[src/rtl/portal_bridge_pkg.sv]
// Shared types and constants for the portal host bridge.
// Holds the FSM encoding, address regions, register offsets and error bits.
package portal_bridge_pkg;

    typedef enum logic [1:0] {
        S_IDLE     = 2'd0,
        S_REQ_WAIT = 2'd1,
        S_IND_WAIT = 2'd2,
        S_RESP     = 2'd3
    } state_t;

    localparam logic [1:0] RGN_REQ  = 2'd0;
    localparam logic [1:0] RGN_IND  = 2'd1;
    localparam logic [1:0] RGN_CTRL = 2'd2;
    localparam logic [1:0] RGN_BAD  = 2'd3;

    localparam logic [1:0] CTRL_INTR = 2'd0;
    localparam logic [1:0] CTRL_ERR  = 2'd1;
    localparam logic [1:0] CTRL_IEN  = 2'd2;

    localparam int ERR_REQ_TO  = 0;
    localparam int ERR_IND_TO  = 1;
    localparam int ERR_BAD_CH  = 2;
    localparam int ERR_BAD_RGN = 3;

endpackage

[src/rtl/portal_host_bridge.sv]
// Memory-mapped host initiator for the portal request/indication ports.
// One transaction at a time: accept, wait for RDY (bounded), respond.
module portal_host_bridge
    import portal_bridge_pkg::*;
#(
    parameter int NUM_REQ = 3,
    parameter int NUM_IND = 2,
    parameter int TIMEOUT = 255
) (
    input  logic        CLK,
    input  logic        RST,
    input  logic        wr_valid,
    input  logic [7:0]  wr_addr,
    input  logic [31:0] wr_data,
    output logic        wr_ack,
    input  logic        rd_valid,
    input  logic [7:0]  rd_addr,
    output logic        rd_data_valid,
    output logic [31:0] rd_data,
    output logic        busy,
    output logic [31:0] requestEnqV,
    output logic        EN_request,
    output logic [1:0]  selectRequest,
    input  logic        RDY_requestEnq,
    output logic        EN_indication,
    output logic [1:0]  selectIndication,
    input  logic [31:0] indicationData,
    input  logic        RDY_indication,
    input  logic [31:0] indIntrChannel,
    output logic        intr
);

    localparam int CW = $clog2(TIMEOUT + 1);
    localparam logic [2:0] LP_NREQ = 3'(NUM_REQ);
    localparam logic [2:0] LP_NIND = 3'(NUM_IND);

    state_t        r_state;
    state_t        w_state_nxt;
    logic [CW-1:0] r_cnt;
    logic          r_is_wr;
    logic [31:0]   r_resp;
    logic [31:0]   r_rd_hold;
    logic [3:0]    r_err;
    logic          r_ien;

    logic          w_acc;
    logic          w_wr;
    logic [7:0]    w_addr;
    logic [1:0]    w_rgn;
    logic [1:0]    w_ch;
    logic          w_ctrl;
    logic          w_go_req;
    logic          w_go_ind;
    logic          w_bad_ch;
    logic          w_bad_rgn;
    logic          w_to;
    logic [31:0]   w_ctrl_rd;
    logic [3:0]    w_err_set;
    logic [3:0]    w_err_clr;
    logic          w_unused_addr;

    // Write wins when both requests arrive together.
    assign w_acc  = wr_valid | rd_valid;
    assign w_wr   = wr_valid;
    assign w_addr = wr_valid ? wr_addr : rd_addr;
    assign w_rgn  = w_addr[7:6];
    assign w_ch   = w_addr[3:2];
    assign w_ctrl = (w_rgn == RGN_CTRL);
    assign w_unused_addr = ^{w_addr[5:4], w_addr[1:0]};

    assign w_go_req = w_wr & (w_rgn == RGN_REQ)
                    & ({1'b0, w_ch} < LP_NREQ);
    assign w_go_ind = ~w_wr & (w_rgn == RGN_IND)
                    & ({1'b0, w_ch} < LP_NIND);
    assign w_bad_ch = (w_wr & (w_rgn == RGN_REQ) & ~w_go_req)
                    | (~w_wr & (w_rgn == RGN_IND) & ~w_go_ind);
    assign w_bad_rgn = (w_rgn == RGN_BAD)
                     | (w_wr & (w_rgn == RGN_IND))
                     | (~w_wr & (w_rgn == RGN_REQ));

    assign w_to = (r_cnt == CW'(TIMEOUT));

    always_comb begin
        case (w_ch)
            CTRL_INTR: w_ctrl_rd = indIntrChannel;
            CTRL_ERR:  w_ctrl_rd = {28'd0, r_err};
            CTRL_IEN:  w_ctrl_rd = {31'd0, r_ien};
            default:   w_ctrl_rd = '0;
        endcase
    end

    always_ff @(posedge CLK or posedge RST) begin
        if (RST) r_state <= S_IDLE;
        else     r_state <= w_state_nxt;
    end

    always_comb begin
        w_state_nxt = r_state;
        unique case (r_state)
            S_IDLE: begin
                if (w_acc) begin
                    if (w_go_req)      w_state_nxt = S_REQ_WAIT;
                    else if (w_go_ind) w_state_nxt = S_IND_WAIT;
                    else               w_state_nxt = S_RESP;
                end
            end
            S_REQ_WAIT: begin
                if (RDY_requestEnq | w_to) w_state_nxt = S_RESP;
            end
            S_IND_WAIT: begin
                if (RDY_indication | w_to) w_state_nxt = S_RESP;
            end
            S_RESP:  w_state_nxt = S_IDLE;
            default: w_state_nxt = S_IDLE;
        endcase
    end

    always_comb begin
        EN_request    = 1'b0;
        EN_indication = 1'b0;
        wr_ack        = 1'b0;
        rd_data_valid = 1'b0;
        unique case (r_state)
            S_REQ_WAIT: EN_request    = RDY_requestEnq;
            S_IND_WAIT: EN_indication = RDY_indication;
            S_RESP: begin
                wr_ack        = r_is_wr;
                rd_data_valid = ~r_is_wr;
            end
            default: ;
        endcase
    end

    assign busy    = (r_state != S_IDLE);
    assign rd_data = rd_data_valid ? r_resp : r_rd_hold;

    // Timeouts only arise in wait states and W1C only in IDLE,
    // but the merge still lets a set beat a clear on the same bit.
    always_comb begin
        w_err_set = '0;
        w_err_clr = '0;
        case (r_state)
            S_IDLE: begin
                if (w_acc) begin
                    w_err_set[ERR_BAD_CH]  = w_bad_ch;
                    w_err_set[ERR_BAD_RGN] = w_bad_rgn;
                    if (w_wr & w_ctrl & (w_ch == CTRL_ERR))
                        w_err_clr = wr_data[3:0];
                end
            end
            S_REQ_WAIT:
                w_err_set[ERR_REQ_TO] = w_to & ~RDY_requestEnq;
            S_IND_WAIT:
                w_err_set[ERR_IND_TO] = w_to & ~RDY_indication;
            default: ;
        endcase
    end

    always_ff @(posedge CLK or posedge RST) begin
        if (RST) begin
            r_cnt            <= '0;
            r_is_wr          <= 1'b0;
            r_resp           <= '0;
            r_rd_hold        <= '0;
            r_err            <= '0;
            r_ien            <= 1'b0;
            intr             <= 1'b0;
            requestEnqV      <= '0;
            selectRequest    <= '0;
            selectIndication <= '0;
        end else begin
            r_err <= (r_err & ~w_err_clr) | w_err_set;
            intr  <= r_ien & (indIntrChannel != 32'd0);
            if ((r_state == S_REQ_WAIT) || (r_state == S_IND_WAIT)) begin
                if (!w_to) r_cnt <= r_cnt + CW'(1);
            end else begin
                r_cnt <= '0;
            end
            case (r_state)
                S_IDLE: begin
                    if (w_acc) begin
                        r_is_wr <= w_wr;
                        r_resp  <= '0;
                        if (w_go_req) begin
                            selectRequest <= w_ch;
                            requestEnqV   <= wr_data;
                        end
                        if (w_go_ind) selectIndication <= w_ch;
                        if (w_ctrl & ~w_wr) r_resp <= w_ctrl_rd;
                        if (w_ctrl & w_wr & (w_ch == CTRL_IEN))
                            r_ien <= wr_data[0];
                    end
                end
                S_IND_WAIT: begin
                    if (RDY_indication) r_resp <= indicationData;
                end
                S_RESP: begin
                    if (!r_is_wr) r_rd_hold <= r_resp;
                end
                default: ;
            endcase
        end
    end

endmodule

[config.mk]
export PLATFORM = ihp-sg13g2
export DESIGN_NAME = portal_host_bridge
export DESIGN_NICKNAME = d
export VERILOG_FILES = /design/src/rtl/portal_bridge_pkg.sv /design/src/rtl/portal_host_bridge.sv
export SDC_FILE = /design/constraint.sdc
export NUM_CORES = 1
export LEC_CHECK = 0
export ABC_AREA = 1
export BUFFER_PORTS_ARGS = -buffer_cell sg13g2_buf_1
export CAP_MARGIN = 20
export CORE_MARGIN = 24
export CORE_UTILIZATION = 51
export CTS_CLUSTER_DIAMETER = 40
export DETAILED_ROUTE_END_ITERATION = 6
export HOLD_SLACK_MARGIN = 0.08
export PLACE_DENSITY_LB_ADDON = 0.15
export SETUP_SLACK_MARGIN = 0.5
export SLEW_MARGIN = 30
export SYNTH_ARGS = -nofsm -noshare
export SYNTH_HDL_FRONTEND = slang
export SYNTH_SLANG_ARGS = --single-unit
[constraint.sdc]
create_clock -name CLK -period 3.1 [get_ports CLK]
set_input_delay 0.31 -clock CLK [delete_from_list [all_inputs] [get_ports CLK]]
set_output_delay 0.31 -clock CLK [all_outputs]
set_load 0.02 [all_outputs]
[ihp-sg13g2_excerpts/config.mk]
# Some lines of ihp-sg13g2/config.mk
# The design's config.mk overrides what is set with ?=.
export DONT_USE_CELLS += \
sg13g2_lgcp_1 \
sg13g2_sighold \
sg13g2_slgcp_1 \
sg13g2_dfrbp_2
export CORE_MARGIN ?= 17.5
export PLACE_DENSITY ?= 0.65
export MIN_ROUTING_LAYER    ?= Metal2
export MAX_ROUTING_LAYER    ?= Metal5
[ihp-sg13g2_excerpts/tech.lef]
# Some lines of ihp-sg13g2/lef/sg13g2_tech.lef
LAYER Metal2
  TYPE ROUTING ;
  DIRECTION VERTICAL ;
  PITCH 0.48 ;
  WIDTH 0.20 ;
END Metal2
LAYER Metal3
  TYPE ROUTING ;
  DIRECTION HORIZONTAL ;
  PITCH 0.42 ;
  WIDTH 0.20 ;
END Metal3
LAYER Metal4
  TYPE ROUTING ;
  DIRECTION VERTICAL ;
  PITCH 0.48 ;
  WIDTH 0.20 ;
END Metal4
LAYER Metal5
  TYPE ROUTING ;
  DIRECTION HORIZONTAL ;
  PITCH 0.42 ;
  WIDTH 0.20 ;
END Metal5
# Some lines of ihp-sg13g2/lef/sg13g2_stdcell.lef
SITE CoreSite
  CLASS CORE ;
  SIZE 0.48 BY 3.78 ;
END CoreSite
[ihp-sg13g2_excerpts/setRC.tcl]
# Some lines of ihp-sg13g2/setRC.tcl
# Resistance in kohm and capacitance in pF, per um of wire. Final timing uses extracted values instead.
set_layer_rc -layer Metal2 -resistance 2.53519E-03 -capacitance 1.69121E-04
set_layer_rc -layer Metal3 -resistance 1.54329E-03 -capacitance 1.82832E-04
set_layer_rc -layer Metal4 -resistance 6.31424E-04 -capacitance 1.66454E-04
set_layer_rc -layer Metal5 -resistance 6.84051E-04 -capacitance 8.57431E-05
set_wire_rc -signal -resistance 2.07259E-03 -capacitance 1.73072E-04
set_wire_rc -clock -resistance 2.48603E-03 -capacitance 1.44812E-04
[ihp-sg13g2_excerpts/cells.lib]
/* Excerpt of the cell library that the flow read, with its values unchanged. Cells: for some kinds
   of gate, the type with the most instances after synthesis of run 1. Some cells of the worst setup
   path after layout of run 1 are included. Some of that path's arcs have their delay table, with
   only the index points near the path's slews and loads. Of an arc's conditions, only those that
   set its delay on the path are kept. Further tables are examples, with their first few index
   points only. Other cells, attributes and tables are omitted. */
/* ihp-sg13g2/lib/sg13g2_stdcell_typ_1p20V_25C.lib */
library (sg13g2_stdcell_typ_1p20V_25C) {
  delay_model : table_lookup;
  capacitive_load_unit (1,pf);
  leakage_power_unit : "1pW";
  time_unit : "1ns";
  voltage_unit : "1V";
  nom_temperature : 25;
  nom_voltage : 1.2;
  operating_conditions (sg13g2_stdcell_typ_1p20V_25C) {
    process : 1;
    temperature : 25;
    voltage : 1.2;
  }
  power_lut_template (POWER_7x7ds1) {
    variable_1 : input_transition_time;
    variable_2 : total_output_net_capacitance;
  }
  lu_table_template (TIMING_DELAY_7x7ds1) {
    variable_1 : input_net_transition;
    variable_2 : total_output_net_capacitance;
  }
  power_lut_template (passive_POWER_7x1ds1) {
    variable_1 : input_transition_time;
  }
  cell (sg13g2_a21oi_1) {
    area : 9.072;
    cell_leakage_power : 114.477;
    pin (Y) {
      direction : "output";
      function : "!((A1*A2)+B1)";
      timing () {
        related_pin : "B1";
        timing_sense : negative_unate;
        timing_type : combinational;
        when : "(A1 * !A2)";
        cell_rise (TIMING_DELAY_7x7ds1) {
          index_1 ("0.0186, 0.0966");
          index_2 ("0.001, 0.0234");
          values ( \
            "0.0442518, 0.177882", \
            "0.0714742, 0.213119" \
          );
        }
      }
      internal_power () {
        related_pin : "B1";
        rise_power (POWER_7x7ds1) {
          index_1 ("0.0186, 0.0966");
          index_2 ("0.001, 0.0234, 0.039");
          values ( \
            "0.00220478, 0.00264468, 0.0026041", \
            "0.00214634, 0.00240001, 0.00244723" \
          );
        }
      }
    }
    pin (A1) {
      direction : "input";
      capacitance : 0.00301392;
      rise_capacitance : 0.00298592;
      fall_capacitance : 0.00304192;
    }
    pin (A2) {
      direction : "input";
      capacitance : 0.00304949;
      rise_capacitance : 0.00309582;
      fall_capacitance : 0.00300316;
    }
    pin (B1) {
      direction : "input";
      capacitance : 0.00287829;
      rise_capacitance : 0.0029488;
      fall_capacitance : 0.00280779;
    }
  }
  cell (sg13g2_buf_1) {
    area : 7.2576;
    pin (X) {
      direction : "output";
      function : "A";
      timing () {
        related_pin : "A";
        timing_sense : positive_unate;
        timing_type : combinational;
        cell_rise (TIMING_DELAY_7x7ds1) {
          index_1 ("0.0186, 0.0966, 0.174");
          index_2 ("0.0234, 0.039, 0.0648");
          values ( \
            "0.115315, 0.158891, 0.230819", \
            "0.149228, 0.192875, 0.26469", \
            "0.170779, 0.214343, 0.286279" \
          );
        }
      }
    }
    pin (A) {
      direction : "input";
      capacitance : 0.00226339;
      rise_capacitance : 0.00229273;
      fall_capacitance : 0.00223405;
    }
  }
  cell (sg13g2_dfrbpq_1) {
    area : 48.9888;
    cell_leakage_power : 510.516;
    pin (Q) {
      direction : "output";
      function : "IQ";
      timing () {
        related_pin : "CLK";
        timing_sense : non_unate;
        timing_type : rising_edge;
        cell_rise (TIMING_DELAY_7x7ds1) {
          index_1 ("0.0186, 0.0966, 0.174");
          index_2 ("0.001, 0.0234, 0.039");
          values ( \
            "0.156312, 0.221556, 0.264872", \
            "0.193883, 0.259702, 0.303134", \
            "0.219552, 0.28525, 0.328671" \
          );
        }
      }
    }
    pin (CLK) {
      direction : "input";
      capacitance : 0.00276968;
      rise_capacitance : 0.00296935;
      fall_capacitance : 0.00253673;
      internal_power () {
        rise_power (passive_POWER_7x1ds1) {
          index_1 ("0.0186, 0.0966");
          values ( \
            "0.0110468, 0.0106605" \
          );
        }
      }
    }
    pin (D) {
      direction : "input";
      capacitance : 0.00141962;
      rise_capacitance : 0.00140953;
      fall_capacitance : 0.00142972;
    }
    pin (RESET_B) {
      direction : "input";
      capacitance : 0.00508666;
      rise_capacitance : 0.00509659;
      fall_capacitance : 0.00507838;
    }
    ff (IQ,IQN) {
      clear : "RESET_B'";
      clocked_on : "CLK";
      next_state : "D";
    }
  }
  cell (sg13g2_inv_1) {
    area : 5.4432;
    cell_leakage_power : 63.0032;
    pin (Y) {
      direction : "output";
      function : "!(A)";
      timing () {
        related_pin : "A";
        timing_sense : negative_unate;
        timing_type : combinational;
        cell_fall (TIMING_DELAY_7x7ds1) {
          index_1 ("0.0966, 0.174");
          index_2 ("0.001, 0.0234, 0.039");
          values ( \
            "0.0396842, 0.11785, 0.155482", \
            "0.0504068, 0.151895, 0.196172" \
          );
        }
      }
    }
    pin (A) {
      direction : "input";
      capacitance : 0.00286745;
      rise_capacitance : 0.0029192;
      fall_capacitance : 0.00281571;
    }
  }
  cell (sg13g2_nand2_1) {
    area : 7.2576;
    cell_leakage_power : 81.2456;
    pin (Y) {
      direction : "output";
      function : "!(A*B)";
    }
    pin (A) {
      direction : "input";
      capacitance : 0.00288593;
      rise_capacitance : 0.00292764;
      fall_capacitance : 0.00284422;
    }
    pin (B) {
      direction : "input";
      capacitance : 0.00297812;
      rise_capacitance : 0.00309603;
      fall_capacitance : 0.0028602;
    }
  }
  cell (sg13g2_nor3_1) {
    area : 9.072;
    pin (Y) {
      direction : "output";
      function : "!(A+B+C)";
      timing () {
        related_pin : "B";
        timing_sense : negative_unate;
        timing_type : combinational;
        cell_rise (TIMING_DELAY_7x7ds1) {
          index_1 ("0.0186, 0.0966, 0.174");
          index_2 ("0.001, 0.0234, 0.039, 0.0648");
          values ( \
            "0.0713288, 0.270165, 0.406929, 0.632144", \
            "0.0964829, 0.298894, 0.436026, 0.66196", \
            "0.112423, 0.325133, 0.462346, 0.688677" \
          );
        }
      }
    }
    pin (A) {
      direction : "input";
      capacitance : 0.00301098;
      rise_capacitance : 0.00297013;
      fall_capacitance : 0.00305182;
    }
    pin (B) {
      direction : "input";
      capacitance : 0.00302226;
      rise_capacitance : 0.00301265;
      fall_capacitance : 0.00303188;
    }
    pin (C) {
      direction : "input";
      capacitance : 0.00289876;
      rise_capacitance : 0.00297618;
      fall_capacitance : 0.00282134;
    }
  }
}
# Word-level counts from Yosys, hierarchy flattened
# Index checks and enable logic that the tools add are counted.
# W data, S select, Z words.
totals:
  register_bits: 117
  in_bits: 118
  out_inout_bits: 74
classes:
  add_sub_neg: 1
  n_lt_le_gt_ge: 2
  eq_ne: 14
  mux: 26
  bitwise_logic: 30
  reduce_logical: 14
op_table:
  columns: ["operator", "count"]
  rows:
  - ["$mux W32", 4]
  - ["$pmux W32 S3", 1]
  - ["$pmux W32 S2", 1]
  - ["$reduce_bool A32 Y1", 1]
  - ["$mux W8", 3]
  - ["$and A1 B1 Y1", 15]
  - ["$reduce_and A3 Y1", 5]
  - ["$mux W2", 6]
  - ["$mux W4", 3]
  - ["$eq A2 B2 Y1 const B", 5]
  - ["$ne A2 B2 Y1 const B", 5]
  - ["$add A8 B1 Y8 const B", 1]
  - ["$eq A8 B8 Y1 const B", 1]
  - ["$pmux W2 S4", 1]
  - ["$mux W1", 7]
  - ["$eq A2 B1 Y1 const B", 3]
  - ["$logic_not A2 Y1", 3]
  - ["$not A1 Y1", 6]
  - ["$or A1 B1 Y1", 6]
  - ["$and A4 B4 Y4", 1]
  - ["$lt A2 B2 Y1 const B", 2]
  - ["$not A4 Y4", 1]
  - ["$or A4 B4 Y4", 1]
  - ["$reduce_and A2 Y1", 2]
  - ["2 further kinds", 3]

# Depth between registers and ports, before layout
# Gate-level depths: netlist of run 1.
depth:
  ltp_word: 10
  mapped_depth: 11
  mapped_depth_nobuf: 8

# Worst setup path before layout of run 1
# Ideal clock, no wire load.
synth_timing:
  kind: "in2reg"
  start: "input port wr_valid"
  end: "register r_state[1]"
  arrival_ns: 1.085
  required_ns: 2.982
  path_slack_ns: 1.897
  path_stages: 9
  n_path_buf: 3
  path_cell_list: "buf_16 o21ai_1 nand2_2 and2_1 buf_8 buf_16 a21oi_2 nand3_1 nand2_1"
synth_between:
  elab_chain_cells: 7
  word_cells_on_any_way: 11
synth_lines:
  columns: ["element", "line_no", "source"]
  rows:
  - ["start: declaration", "portal_host_bridge.sv:12", "input logic wr_valid,"]
  - ["$mux W8", "portal_host_bridge.sv:65", "assign w_addr = wr_valid ? wr_addr : rd_addr;"]
  - ["$logic_not A2 Y1", "portal_host_bridge.sv:71", "assign w_go_req = w_wr & (w_rgn == RGN_REQ)"]
  - ["$and A1 B1 Y1", "portal_host_bridge.sv:71", null]
  - ["$and A1 B1 Y1", "portal_host_bridge.sv:72", "& ({1'b0, w_ch} < LP_NREQ);"]
  - ["$mux W2", "portal_host_bridge.sv:102", "if (w_go_req) w_state_nxt = S_REQ_WAIT;"]
  - ["$mux W2", "portal_host_bridge.sv:101", "if (w_acc) begin"]
  - ["$pmux W2 S4", "portal_host_bridge.sv:99", "unique case (r_state)"]
  - ["end signal: assignment", "portal_host_bridge.sv:94", "else r_state <= w_state_nxt;"]
  - ["end: declaration", "portal_host_bridge.sv:37", "state_t r_state;"]
# Parallel ways exist; a longest one is shown, timed or not. The select of a mux whose other input is x is not followed.
# A chain may end at the register's enable or synchronous reset.

# Worst setup path in the final report of run 1
layout_timing:
  start: "register r_state[0]"
  end: "output port rd_data[11]"
layout_between:
  elab_chain_cells: 3
layout_lines:
  columns: ["element", "line_no", "source"]
  rows:
  - ["$eq A2 B2 Y1", "portal_host_bridge.sv:123", "unique case (r_state)"]
  - ["$mux W1", "portal_host_bridge.sv:123", null]
  - ["$mux W32", "portal_host_bridge.sv:135", "assign rd_data = rd_data_valid ? r_resp : r_rd_hold;"]
  - ["end: declaration", "portal_host_bridge.sv:19", "output logic [31:0] rd_data,"]
# Every way passes these cells.

# Use of the excerpt's cells after synthesis of run 1
synth_cells_by_type:
  columns: ["cell_type", "count", "total_area_um2"]
  rows:
  - ["dfrbpq_1", 117, 5731.7]
  - ["a21oi_1", 77, 698.5]
  - ["inv_1", 61, 332.0]
  - ["nand2_1", 60, 435.5]
  - ["nor3_1", 5, 45.4]
  - ["buf_1", 4, 29.0]
  - ["types not in the excerpt (23)", 192, 2248.6]
  - ["all cells", 516, 9520.8]

# Worst setup path after layout of run 1, arc by arc
# With extracted wires. A load is pins plus wire; the timer also models wire resistance, so a delay can differ from the table's value at that load.
layout_path_start:
  kind: "reg2out"
  launch_clock_arrival_ns: 0.4226
layout_arcs:
  columns: ["cell_type", "arc", "edge_in_out", "wire_delay_in_ns", "in_slew_ns", "fanout", "load_cap_pF", "cell_delay_ns", "t_out_ns"]
  rows:
  - ["dfrbpq_1", "CLK->Q", "rise->rise", 0.0000, 0.0356, 7, 0.0314, 0.2519, 0.6745]
  - ["inv_1", "A->Y", "rise->fall", 0.0003, 0.1328, 3, 0.0110, 0.0843, 0.7590]
  - ["nor3_1", "B->Y", "fall->rise", 0.0001, 0.0608, 6, 0.0364, 0.3987, 1.1578]
  - ["buf_4", "A->X", "rise->rise", 0.0014, 0.4739, 7, 0.0314, 0.2448, 1.4041]
  - ["buf_2", "A->X", "rise->rise", 0.0006, 0.0638, 6, 0.0285, 0.1200, 1.5246]
  - ["buf_1", "A->X", "rise->rise", 0.0003, 0.0681, 7, 0.0277, 0.1488, 1.6738]
  - ["nor2_1", "B->Y", "rise->fall", 0.0002, 0.1190, 1, 0.0041, 0.0579, 1.7319]
  - ["a21oi_1", "B1->Y", "fall->rise", 0.0000, 0.0379, 2, 0.0068, 0.0859, 1.8178]
  - ["buf_1", "A->X", "rise->rise", 0.0000, 0.0844, 1, 0.0319, 0.1670, 1.9849]
layout_path_end:
  arrival_ns: 1.9861
  required_ns: 2.7900
  path_slack_ns: 0.8039

==> Flow_metrics.wiki, run 1 <==
{| class="wikitable"
! Metric !! Value
|-
| Endpoint of the worst hold path || r_resp[10]
|-
| Area after DPL || 10810 um^2
|-
| Max FO, Critical Path || 7
|-
| Sum of overflow across all layers after global routing || 0
|-
| Vias in the first global route || 5034
|-
| CORE AREA || 18040 um^2
|-
| DRT antenna net count || 0
|-
| Avg Synthesized Cell Area || 18.45 um^2
|-
| First-pass iteration count of the detailed router || 4
|-
| Area enclosed by the die boundary || 34090 um^2
|-
| Syn_nets || 634
|-
| Peak supply drop || 4.169 mV
|-
| Cell type group with the largest total delay on the critical path || buffers and inverters
|-
| Final setup viols || 0
|-
| Max-fanout violation count || 1
|-
| Global-route wire length before repair || 34820 um
|-
| Most common library cell in the layout ignoring fill and taps || buf_1
|-
| Average routed wire per standard cell || 27.22 um
|-
| Gates resized, CTS repair || 0
|-
| Routed wire length on Metal4 || 388 um
|-
| Count of buffers from port buffering || 183
|-
| Fill count || 839
|-
| Post-Synthesis Cell Area || 9522 um^2
|-
| Clock slew at the register clock pins of the worst setup and hold paths || 40 ps
|-
| Type of the tightest min-delay check || in2reg
|-
| Initial core utilization || 52.80%
|-
| Leak Pwr || 421.6 nW
|-
| Global placement routability congestion || 0.5696
|-
| Mapped Cells || 516
|-
| Root buffer cell || buf_4
|-
| Metal3 wirelength from detailed routing || 9574 um
|-
| Number of pins exceeding their max-slew limit in the final report || 0
|-
| Setup CP Type || reg2out
|-
| Chip Width || 184.6 um
|-
| Cts bufs inserted || 49
|-
| Cell with the biggest individual delay on the critical path || nor3_1
|-
| DP Wirelength || 17600 um
|-
| Top library cells by usage in the layout, fill and taps aside || 234 x buf_1, 117 x dfrbpq_1, 77 x a21oi_1, 72 x inv_1, 60 x nand2_1
|-
| Row count || 35
|-
| Period minus WS final || 2296 ps
|-
| Slew of the pin with the lowest slew margin || 473.9 ps
|-
| WP buf/inv || 5
|-
| Largest cells by area after synthesis || dfrbpq_1 60%, a21oi_1 7.3%, mux2_1 5.5%
|-
| Number of antenna violations at the first check in global routing || 0
|-
| WP data arrival || 1990 ps
|-
| Diodes inserted || 0
|-
| Worst path required time || 2790 ps
|-
| Fmax || 435.5 MHz
|-
| Post-layout total power || 6.136 mW
|-
| Worst hold path startpoint || indicationData[10]
|-
| Average via count per standard cell || 5.641
|-
| Detailed Route Iter0 Violations || 207
|-
| Share of the synthesized area in the top cell type || 60.20%
|-
| Total vias in the final route || 4755
|-
| Worst Reg-to-Reg Cells || 11
|-
| Number of instances on the worst hold path || 3
|-
| Num ports || 192
|-
| Run status || finished with violations
|-
| DRT Metal2 WL || 12990 um
|-
| Area Overhead vs Synth || 33.14%
|-
| Die height || 184.6 um
|-
| GRT Total Usage || 9.144%
|-
| Final Core Density || 70.29%
|-
| CP cell instances || inv_1 > nor3_1 > buf_4 > buf_2 > buf_1 > nor2_1 > a21oi_1 > buf_1
|-
| Final non-filler cell area || 12680 um^2
|-
| Maximum number of pins on one net before global-route repair || 17
|-
| Total routed wirelength || 22950 um
|-
| Final period utilization || 74.07%
|-
| Worst R2R Start || r_state[1]
|-
| Number of distinct library cells after synthesis || 29
|-
| Slew Limit Headroom || 81.10%
|-
| CTS tree || built
|-
| Max-cap check violation count || 0
|-
| Total of flip-flops plus latches after synthesis || 117
|-
| Well tap count || 0
|-
| Delay of the slowest critical-path stage || 400 ps
|-
| Ys Warns || 1
|-
| Layout Nets || 952
|-
| Setup repair after global routing missed its margin || no
|-
| TritonCTS sink count || 117
|-
| Most Frequent Cell on Critical Path || buf_1
|-
| Capture point of the worst reg-to-reg path || r_resp[15]
|-
| Fraction of final layout cells sized beyond drive strength 1 || 7.592%
|-
| Worst-skew pair later-pin latency || 420 ps
|-
| Portion of the post-synthesis area used by sequential elements || 60.20%
|-
| Count of endpoints failing hold in the final timing report || 0
|-
| Power Density || 484.0 nW/um^2
|-
| Largest clock skew in the final design || 7.820 ps
|-
| Number of buffers on the longest clock path || 3
|-
| Violated checks || max-fanout violations
|-
| Post-route DRC violation count || 0
|-
| Setup crit end kind || output port
|-
| Cell taking the most area after synthesis || dfrbpq_1
|-
| Total setup buffers inserted after CTS || 0
|-
| Depth of the CTS H-tree || 5
|-
| Worst Setup Start Kind || flop
|-
| Final TNS setup || 0 ps
|-
| Setup slack of the worst register-to-register path || 1240 ps
|}
cell families after synthesis:
| group | synth area share [%] |
|---|---|
| compound gates | 12.95 |
| xor+xnor | 0.7623 |
| buf+inv | 8.423 |
| flops | 60.20 |
| mux | 5.527 |
| simple gates | 12.14 |
where the power goes:
part / total (mW) / switching (mW) / internal, mW
clock network: 1.24 / 0.461 / 0.775
logic: 1.78 / 1.14 / 0.634
registers: 3.12 / 0.155 / 2.97
stage by stage:
stage | cells | hold slack [ps] | worst slack [ps]
after floorplan | 516 | 267.2 | 576.7
after global placement | 725 | 271.1 | 1287
after detailed placement | 725 | 286.3 | 1259
after CTS | 841 | 80.15 | 795.1
after global routing | 843 | 80.42 | 603.1
final | 843 | 91.42 | 803.9
timing repair:
| item | CTS | global route |
|---|---|---|
| endpoints found under the setup margin | 0 | 0 |
| endpoints found under the hold margin | 54 | 2 |
| hold buffers | 56 | 2 |
cells in the mapped netlist, drive strengths merged:
cell type / n
nand4: 4
o21ai: 19
xnor2: 4
buf: 29
nor3: 6
dfrbpq: 117
nor2: 47
and2: 3
nand3: 6
inv: 64
nand3b: 1
nor2b: 1
xor2: 1
a21oi: 78
mux2: 29
a22oi: 32
nand2: 63
nand2b: 3
nor4: 8
and3: 1
layout make-up:
cell class                 instances  area (um^2)  area share, %
clock inverter                    11        59.88         0.4723
clock buffer                      49        856.4          6.755
inverter                          64        353.8          2.791
sequential                       117         5732          45.21
multi-input combinational        306         2988          23.57
timing repair buffer             296         2687          21.20
worst min-delay path: cells and delay by family:
kind | cells | cell delay (ps)
compound gates | 2 | 110
buf+inv | 1 | 50
flip-flops by register name, indices dropped and copies added, names as in the netlist:
name              count
r_state               2
r_rd_hold            32
r_cnt                 8
r_ien                 1
requestEnqV          32
r_resp               32
selectIndication      2
intr                  1
r_is_wr               1
selectRequest         2
r_err                 4
how the worst max path moves through the flow:
| stage | startpoint | cells after the start | to |
|---|---|---|---|
| 3_5_place_dp | r_state[0] | 8 | rd_data[11] |
| 6_report | r_state[0] | 8 | rd_data[11] |
| 3_3_place_gp | r_state[0] | 8 | rd_data[11] |
| 4_1_cts | r_state[0] | 8 | rd_data[1] |
| 2_1_floorplan | RST | 1 | intr |
| 5_1_grt | r_state[0] | 8 | rd_data[11] |
routing by layer:
| layer | vias up | track usage (%) | share of wire, % |
|---|---|---|---|
| Metal5 | - | 0 | 0 |
| Metal4 | 0 | 0.2385 | 1.7 |
| Metal3 | 94 | 13.65 | 42 |
| Metal2 | 2191 | 23.87 | 57 |
| Metal1 | 2470 | - | - |
Power figures use the tool's default switching activity.
==> run 2, diff against run 1 <==
clock period = 2.2 ns   (was 3.1 ns; I/O delays follow)
==> run 2 against run 1 <==
The run still ends with max-fanout violations unresolved. Sequential power increased by 41%. Setup slack got worse by 220 ps. Via count increased by 5.1%. Largest power group unchanged.
==> Flow_metrics.wiki, run 2 (same netlist as run 1, synthesis figures left out) <==
{| class="wikitable"
! Metric !! Value
|-
| Run status || finished with violations
|-
| Violated checks || max-fanout violations
|-
| Diodes inserted || 0 (unchanged)
|-
| Well tap count || 0 (unchanged)
|-
| Fmax || 620.4 MHz
|-
| Largest registers || r_rd_hold: 32 flops, r_resp: 32 flops, requestEnqV: 32 flops
|-
| Worst Setup Start Kind || flop
|-
| Endpoint of the worst setup timing path || rd_data[3]
|-
| Clock slew at the register clock pins of the worst setup and hold paths || 40 ps (about the same)
|-
| Average routed wire per standard cell || 27.04 um (-0.69%)
|-
| Number of buffers on the longest clock path || 3 (unchanged)
|-
| Cell with the biggest individual delay on the critical path || dfrbpq_2
|-
| Total routed wirelength || 24220 um (+5.6%)
|-
| Sum of overflow across all layers after global routing || 0 (unchanged)
|-
| Period minus WS final || 1612 ps
|-
| Post-layout total power || 9.216 mW (+50%)
|-
| CORE AREA || 18040 um^2 (unchanged)
|-
| Vias in the first global route || 5171 (+2.7%)
|-
| Slew of the pin with the lowest slew margin || 331.6 ps (-142.3 ps)
|-
| Clock group share of total power || 19.0% (-1.1 points)
|-
| Top metal layer carrying routed signals || Metal4
|-
| Die height || 184.6 um (unchanged)
|-
| Final period utilization || 73.27%
|-
| Power Density || 672.7 nW/um^2 (+39%)
|-
| Worst path required time || 1980 ps (-810 ps)
|-
| Share of total power in sequential cells || 47.8% (-3.1 points)
|-
| TritonCTS sink count || 117 (unchanged)
|-
| Setup slack of the worst register-to-register path || 630 ps (-610 ps)
|-
| Layout Nets || 1005 (+5.6%)
|-
| Global placement routability congestion || 0.5685 (-0.19%)
|-
| WP buf/inv || 5 (unchanged)
|-
| Root buffer cell || buf_4
|-
| Setup CP Type || reg2out
|-
| Row count || 35 (unchanged)
|-
| Fraction of final layout cells sized beyond drive strength 1 || 12.83% (+5.2 points)
|-
| Area enclosed by the die boundary || 34090 um^2 (unchanged)
|-
| Slew Limit Headroom || 86.78% (+5.7 points)
|-
| Max FO, Critical Path || 8 (+1)
|-
| CP cell instances || inv_1 > nor3_2 > buf_8 > buf_1 > buf_4 > nor2_1 > a21oi_1 > buf_2
|-
| Internal power summed over all cells || 6.599 mW (+51%)
|-
| Number of pins exceeding their max-slew limit in the final report || 0 (unchanged)
|-
| Total vias in the final route || 4997 (+5.1%)
|-
| Peak supply drop || 7.400 mV (+78%)
|-
| GRT Total Usage || 9.478% (+0.33 points)
|-
| Sw Ratio || 28.39% (-0.24 points)
|-
| Post-route DRC violation count || 0 (unchanged)
|-
| WP data arrival || 1390 ps (-600 ps)
|-
| DRT antenna net count || 0 (unchanged)
|-
| Top library cells by usage in the layout, fill and taps aside || 213 x buf_1, 115 x dfrbpq_1, 99 x dlygate4sd3_1, 71 x inv_1, 66 x a21oi_1
|-
| CTS tree || built
|-
| Crit path depth || 8 (unchanged)
|-
| Largest clock skew in the final design || 8.058 ps (+0.2378 ps)
|-
| Worst-skew pair later-pin latency || 420 ps (about the same)
|-
| Final setup viols || 0 (unchanged)
|-
| Cts bufs inserted || 49 (unchanged)
|-
| Part of the total power dissipated in combinational logic || 33.2% (+4.3 points)
|-
| Average via count per standard cell || 5.577 (-1.1%)
|-
| Cell type group with the largest total delay on the critical path || buffers and inverters
|-
| Number of antenna violations at the first check in global routing || 0 (unchanged)
|-
| Setup crit end kind || output port
|-
| Max-fanout violation count || 1 (unchanged)
|-
| Maximum number of pins on one net before global-route repair || 17 (unchanged)
|-
| DRT Metal2 WL || 13800 um (+6.2%)
|-
| Leak Pwr || 387.7 nW (-8.1%)
|-
| Num ports || 192 (unchanged)
|-
| Chip Width || 184.6 um (unchanged)
|-
| Most common library cell in the layout ignoring fill and taps || buf_1
|-
| Capture point of the worst reg-to-reg path || r_resp[6]
|-
| Type of the tightest min-delay check || in2reg
|-
| First-pass iteration count of the detailed router || 4 (unchanged)
|-
| Net Sw Power || 2.617 mW (+49%)
|-
| Max-cap check violation count || 0 (unchanged)
|-
| Initial core utilization || 52.80% (unchanged)
|-
| Worst R2R Start || r_state[0]
|-
| Detailed Route Iter0 Violations || 319 (+54%)
|-
| Routed wire length on Metal4 || 732 um (+89%)
|-
| Count of endpoints failing hold in the final timing report || 0 (unchanged)
|-
| Depth of the CTS H-tree || 5 (unchanged)
|-
| Final TNS setup || 0 ps (unchanged)
|-
| Count of buffers from port buffering || 183 (unchanged)
|-
| Metal3 wirelength from detailed routing || 9696 um (+1.3%)
|-
| Global-route wire length before repair || 36190 um (+3.9%)
|-
| Area Overhead vs Synth || 43.86%
|-
| Setup repair after global routing missed its margin || yes
|-
| Delay of the slowest critical-path stage || 200 ps (-200 ps)
|-
| Worst Reg-to-Reg Cells || 9 (-2)
|-
| Critical path launch point || r_state[0]
|-
| DP Wirelength || 17510 um (-0.52%)
|}
-- run 2: cell types whose count changed in the layout (fill, tap and decap cells not counted), moves of 2 or more --
cell           previous run  this run
dfrbpq_2                  0         2
dfrbpq_1                117       115
nand2_1                  60        58
buf_8                    16        24
buf_2                     3        27
a21oi_1                  77        66
buf_1                   234       213
nand2_2                   3         5
a21oi_2                   1        12
dlygate4sd3_1            58        99
-- run 2: what timing repair did --
| action | 4_1_cts | 5_1_grt |
|---|---|---|
| endpoints found under the setup margin | 33 | 47 |
| endpoints found under the hold margin | 73 | 0 |
| hold buffers | 99 | 0 |
| gates resized for setup | 21 | 42 |
| pin swaps | 1 | 2 |
| setup buffers | 1 | 6 |
-- run 2: worst min-delay path: cells and delay by family --
kind	cells	cell delay (ps)
buf+inv	2	110
simple gates	1	40
compound gates	2	110
-- run 2: area by class of cell --
type | count | area, um^2
Clock buffer | 49 | 856.4
Clock inverter | 11 | 59.88
Fill cell | 753 | 4336
Timing Repair Buffer | 349 | 3625
Multi-Input combinational cell | 306 | 3066
Sequential cell | 117 | 5735
Inverter | 64 | 355.6
-- run 2: power by group through the flow --
stage / logic (mW) / clock network [mW] / registers [mW]
global route: 3.35 / 1.88 / 4.46
finish: 3.06 / 1.75 / 4.40
CTS: 2.79 / 1.76 / 4.41
detailed placement: 2.42 / 0 / 4.43
floorplan: 1.44 / 0 / 4.54
global placement: 2.36 / 0 / 4.41
-- run 2: how the worst min path moves through the flow --
stage,startpoint,end,slack (ps),cells after the start
after detailed placement,selectIndication[1],selectIndication[1],270,1
after CTS,wr_addr[7],r_ien,90,5
after floorplan,r_ien,intr,270,1
after global routing,wr_addr[6],r_err[3],100,5
final,indIntrChannel[1],r_resp[1],110,5
after global placement,selectIndication[1],selectIndication[1],270,1
-- run 2: metrics by stage --
stage,cells,hold slack [ps],setup WS [ps],area [um^2],utilization [%]
final,896,108.4,588.1,13700,75.96
after CTS,890,85.52,487.3,13450,74.57
after floorplan,516,267.2,746.4,9524,-
after global routing,896,99.54,482.9,13700,75.96
after detailed placement,730,273.7,572.4,10840,60.13
after global placement,730,272.5,609.2,10840,60.13
-- run 2: routing by layer --
layer	vias up	global-route usage [%]
Metal1	2580	-
Metal2	2300	25.19
Metal3	117	13.62
Metal4	0	0.4902
Metal5	-	0
==> run 3, diff against run 2 <==
CORE_UTILIZATION = 46   (was 51)
clock period = 1.4 ns   (was 2.2 ns; I/O delays follow)
==> run 3 against run 2 <==
The run ends with max-fanout violations, negative setup slack unresolved. Critical path depth stayed put. Hold slack got worse by 7.7 ps. First-iteration DRC count up 110%. Total power up 120%. Combinational power rose to 2.8 times the previous value. Sequential share of layout area fell by 8.2 points. Final area grew 25%. Clock skew grew 4.6 ps. Clock power grew to 2.8 times the previous value. Largest power group is now combinational cells.
==> Flow_metrics.wiki, run 3 (same netlist as run 1, synthesis figures left out) <==
{| class="wikitable"
! Metric !! Value
|-
| Routed wire length on Metal4 || 3015 um (+310%)
|-
| Delay of the slowest critical-path stage || 200 ps (about the same)
|-
| Clock slew at the register clock pins of the worst setup and hold paths || 20 ps (-20 ps)
|-
| Average routed wire per standard cell || 34.50 um (+28%)
|-
| Run status || finished with violations
|-
| Average via count per standard cell || 6.129 (+9.9%)
|-
| Num ports || 192 (unchanged)
|-
| Layout Nets || 1102 (+9.7%)
|-
| Final period utilization || 104.3%
|-
| Depth of the CTS H-tree || 5 (unchanged)
|-
| Cell with the biggest individual delay on the critical path || dfrbpq_2
|-
| Top library cells by usage in the layout, fill and taps aside || 230 x buf_1, 111 x dfrbpq_1, 100 x buf_8, 99 x dlygate4sd3_1, 66 x inv_1
|-
| Max-cap check violation count || 0 (unchanged)
|-
| Well tap count || 0 (unchanged)
|-
| Max FO, Critical Path || 8 (unchanged)
|-
| DRT antenna net count || 0 (unchanged)
|-
| Vias in the first global route || 5562 (+7.6%)
|-
| Count of endpoints failing hold in the final timing report || 0 (unchanged)
|-
| Largest registers || r_rd_hold: 32 flops, r_resp: 32 flops, requestEnqV: 32 flops
|-
| Detailed Route Iter0 Violations || 665 (+110%)
|-
| Number of buffers on the longest clock path || 3 (unchanged)
|-
| Global-route wire length before repair || 41050 um (+13%)
|-
| DP Wirelength || 17790 um (+1.6%)
|-
| Setup slack of the worst register-to-register path || -20 ps (-650 ps)
|-
| Fill count || 558 (-26%)
|-
| Setup crit end kind || output port
|-
| Final setup viols || 16 (+16)
|-
| Slew of the pin with the lowest slew margin || 380.7 ps (+49.16 ps)
|-
| Leak Pwr || 417.0 nW (+7.6%)
|-
| Number of placed instances with taps included || 735 (+0.68%)
|-
| Post-layout total power || 20.35 mW (+120%)
|-
| Diodes inserted || 0 (unchanged)
|-
| Peak supply drop || 11.21 mV (+51%)
|-
| Fraction of final layout cells sized beyond drive strength 1 || 31.92% (+19 points)
|-
| Die height || 191.9 um (+3.9%)
|-
| Post-route DRC violation count || 0 (unchanged)
|-
| Global placement routability congestion || 0.5801 (+2.0%)
|-
| Total routed wirelength || 34260 um (+41%)
|-
| Total vias in the final route || 6086 (+22%)
|-
| CTS tree || built
|-
| Post-layout instance count excluding filler cells || 993 (+11%)
|-
| Most Frequent Cell on Critical Path || buf_8
|-
| TritonCTS sink count || 117 (unchanged)
|-
| GRT Total Usage || 10.02% (+0.54 points)
|-
| Number of antenna violations at the first check in global routing || 0 (unchanged)
|-
| Setup repair after global routing missed its margin || yes
|-
| WP data arrival || 1320 ps (-70 ps)
|-
| Metal3 wirelength from detailed routing || 12700 um (+31%)
|-
| Root buffer cell || buf_8
|-
| Worst Setup Start Kind || flop
|-
| Area enclosed by the die boundary || 36820 um^2 (+8.0%)
|-
| Final TNS setup || -307.5 ps (-307.5 ps)
|-
| Final Core Density || 85.02% (+9.1 points)
|-
| Largest clock skew in the final design || 12.68 ps (+4.618 ps)
|-
| First-pass iteration count of the detailed router || 4 (unchanged)
|-
| Top metal layer carrying routed signals || Metal5
|-
| Chip Width || 191.9 um (+3.9%)
|-
| Type of the tightest min-delay check || in2reg
|-
| Initial core utilization || 47.44% (-5.4 points)
|-
| CP cell instances || inv_4 > nor3_2 > buf_2 > buf_8 > buf_16 > buf_1 > a21oi_2 > buf_8
|-
| CORE AREA || 20070 um^2 (+11%)
|-
| Maximum number of pins on one net before global-route repair || 17 (unchanged)
|-
| Violated checks || max-fanout violations, negative setup slack
|-
| Most common library cell in the layout ignoring fill and taps || buf_1
|-
| Row count || 37 (+5.7%)
|-
| Period minus WS final || 1460 ps
|-
| Worst path required time || 1260 ps (-720 ps)
|-
| Cts bufs inserted || 49 (unchanged)
|-
| Fmax || 684.7 MHz
|-
| Setup CP Type || reg2out
|-
| DRT Metal2 WL || 18490 um (+34%)
|-
| Sum of overflow across all layers after global routing || 0 (unchanged)
|-
| Power Density || 1192 nW/um^2 (+77%)
|-
| Final worst setup slack || -60.48 ps (-648.6 ps)
|-
| Worst-skew pair later-pin latency || 360 ps (-60 ps)
|-
| Max-fanout violation count || 1 (unchanged)
|-
| Count of buffers from port buffering || 183 (unchanged)
|-
| Area Overhead vs Synth || 79.23%
|-
| Slew Limit Headroom || 84.82% (-2.0 points)
|-
| Number of pins exceeding their max-slew limit in the final report || 0 (unchanged)
|}
## run 3: layer usage
layer   GRT usage (%)  vias up
Metal2          27.02     2962
Metal1              -     2778
Metal5              0        -
Metal4         0.6831        6
Metal3          13.96      340
## run 3: worst max-delay path: cells and delay by family (launching register included)
kind / cells / cell delay, ps
flops: 1 / 200
simple gates: 1 / 140
buf+inv: 6 / 530
compound gates: 1 / 100
## run 3: final cells by class
class	count	area (um^2)	area share, %
clock buffers	49	1504	8.814
clock inverters	11	59.88	0.3508
inverters	64	379.2	2.222
multi-input cells	306	3612	21.17
flip-flops and latches	117	5743	33.65
repair buffers	446	5768	33.80
## run 3: worst paths after layout
check	from	end	cells after the start
setup / recovery	r_state[1]	rd_data[5]	8
hold / removal	indIntrChannel[2]	intr	5
setup reg to reg	r_state[1]	r_rd_hold[14]	14
hold reg to reg	selectIndication[1]	selectIndication[1]	1
max in group asynchronous	RST	r_resp[15]	4
min in group asynchronous	RST	r_resp[0]	3
## run 3: repair_timing
item	in CTS	in global routing
resized for setup	125	164
setup buffers	44	54
endpoints found under the setup margin	152	154
pin swaps	3	37
hold buffers	100	0
hold endpoints to repair	72	0
## run 3: power breakdown
group          total [mW]  internal (mW)  switching [mW]
registers            7.03           6.60           0.428
logic                8.44           4.36            4.08
clock network        4.88           3.40            1.47
## run 3: through the flow
step	setup WS [ps]	area [um^2]	hold slack (ps)
finish	-60.48	17070	100.8
global route	-119.0	17070	115.7
CTS	6.615	15590	89.07
detailed placement	85.74	11270	282.6
global placement	137.1	11270	270.6
floorplan	388.0	9956	232.5
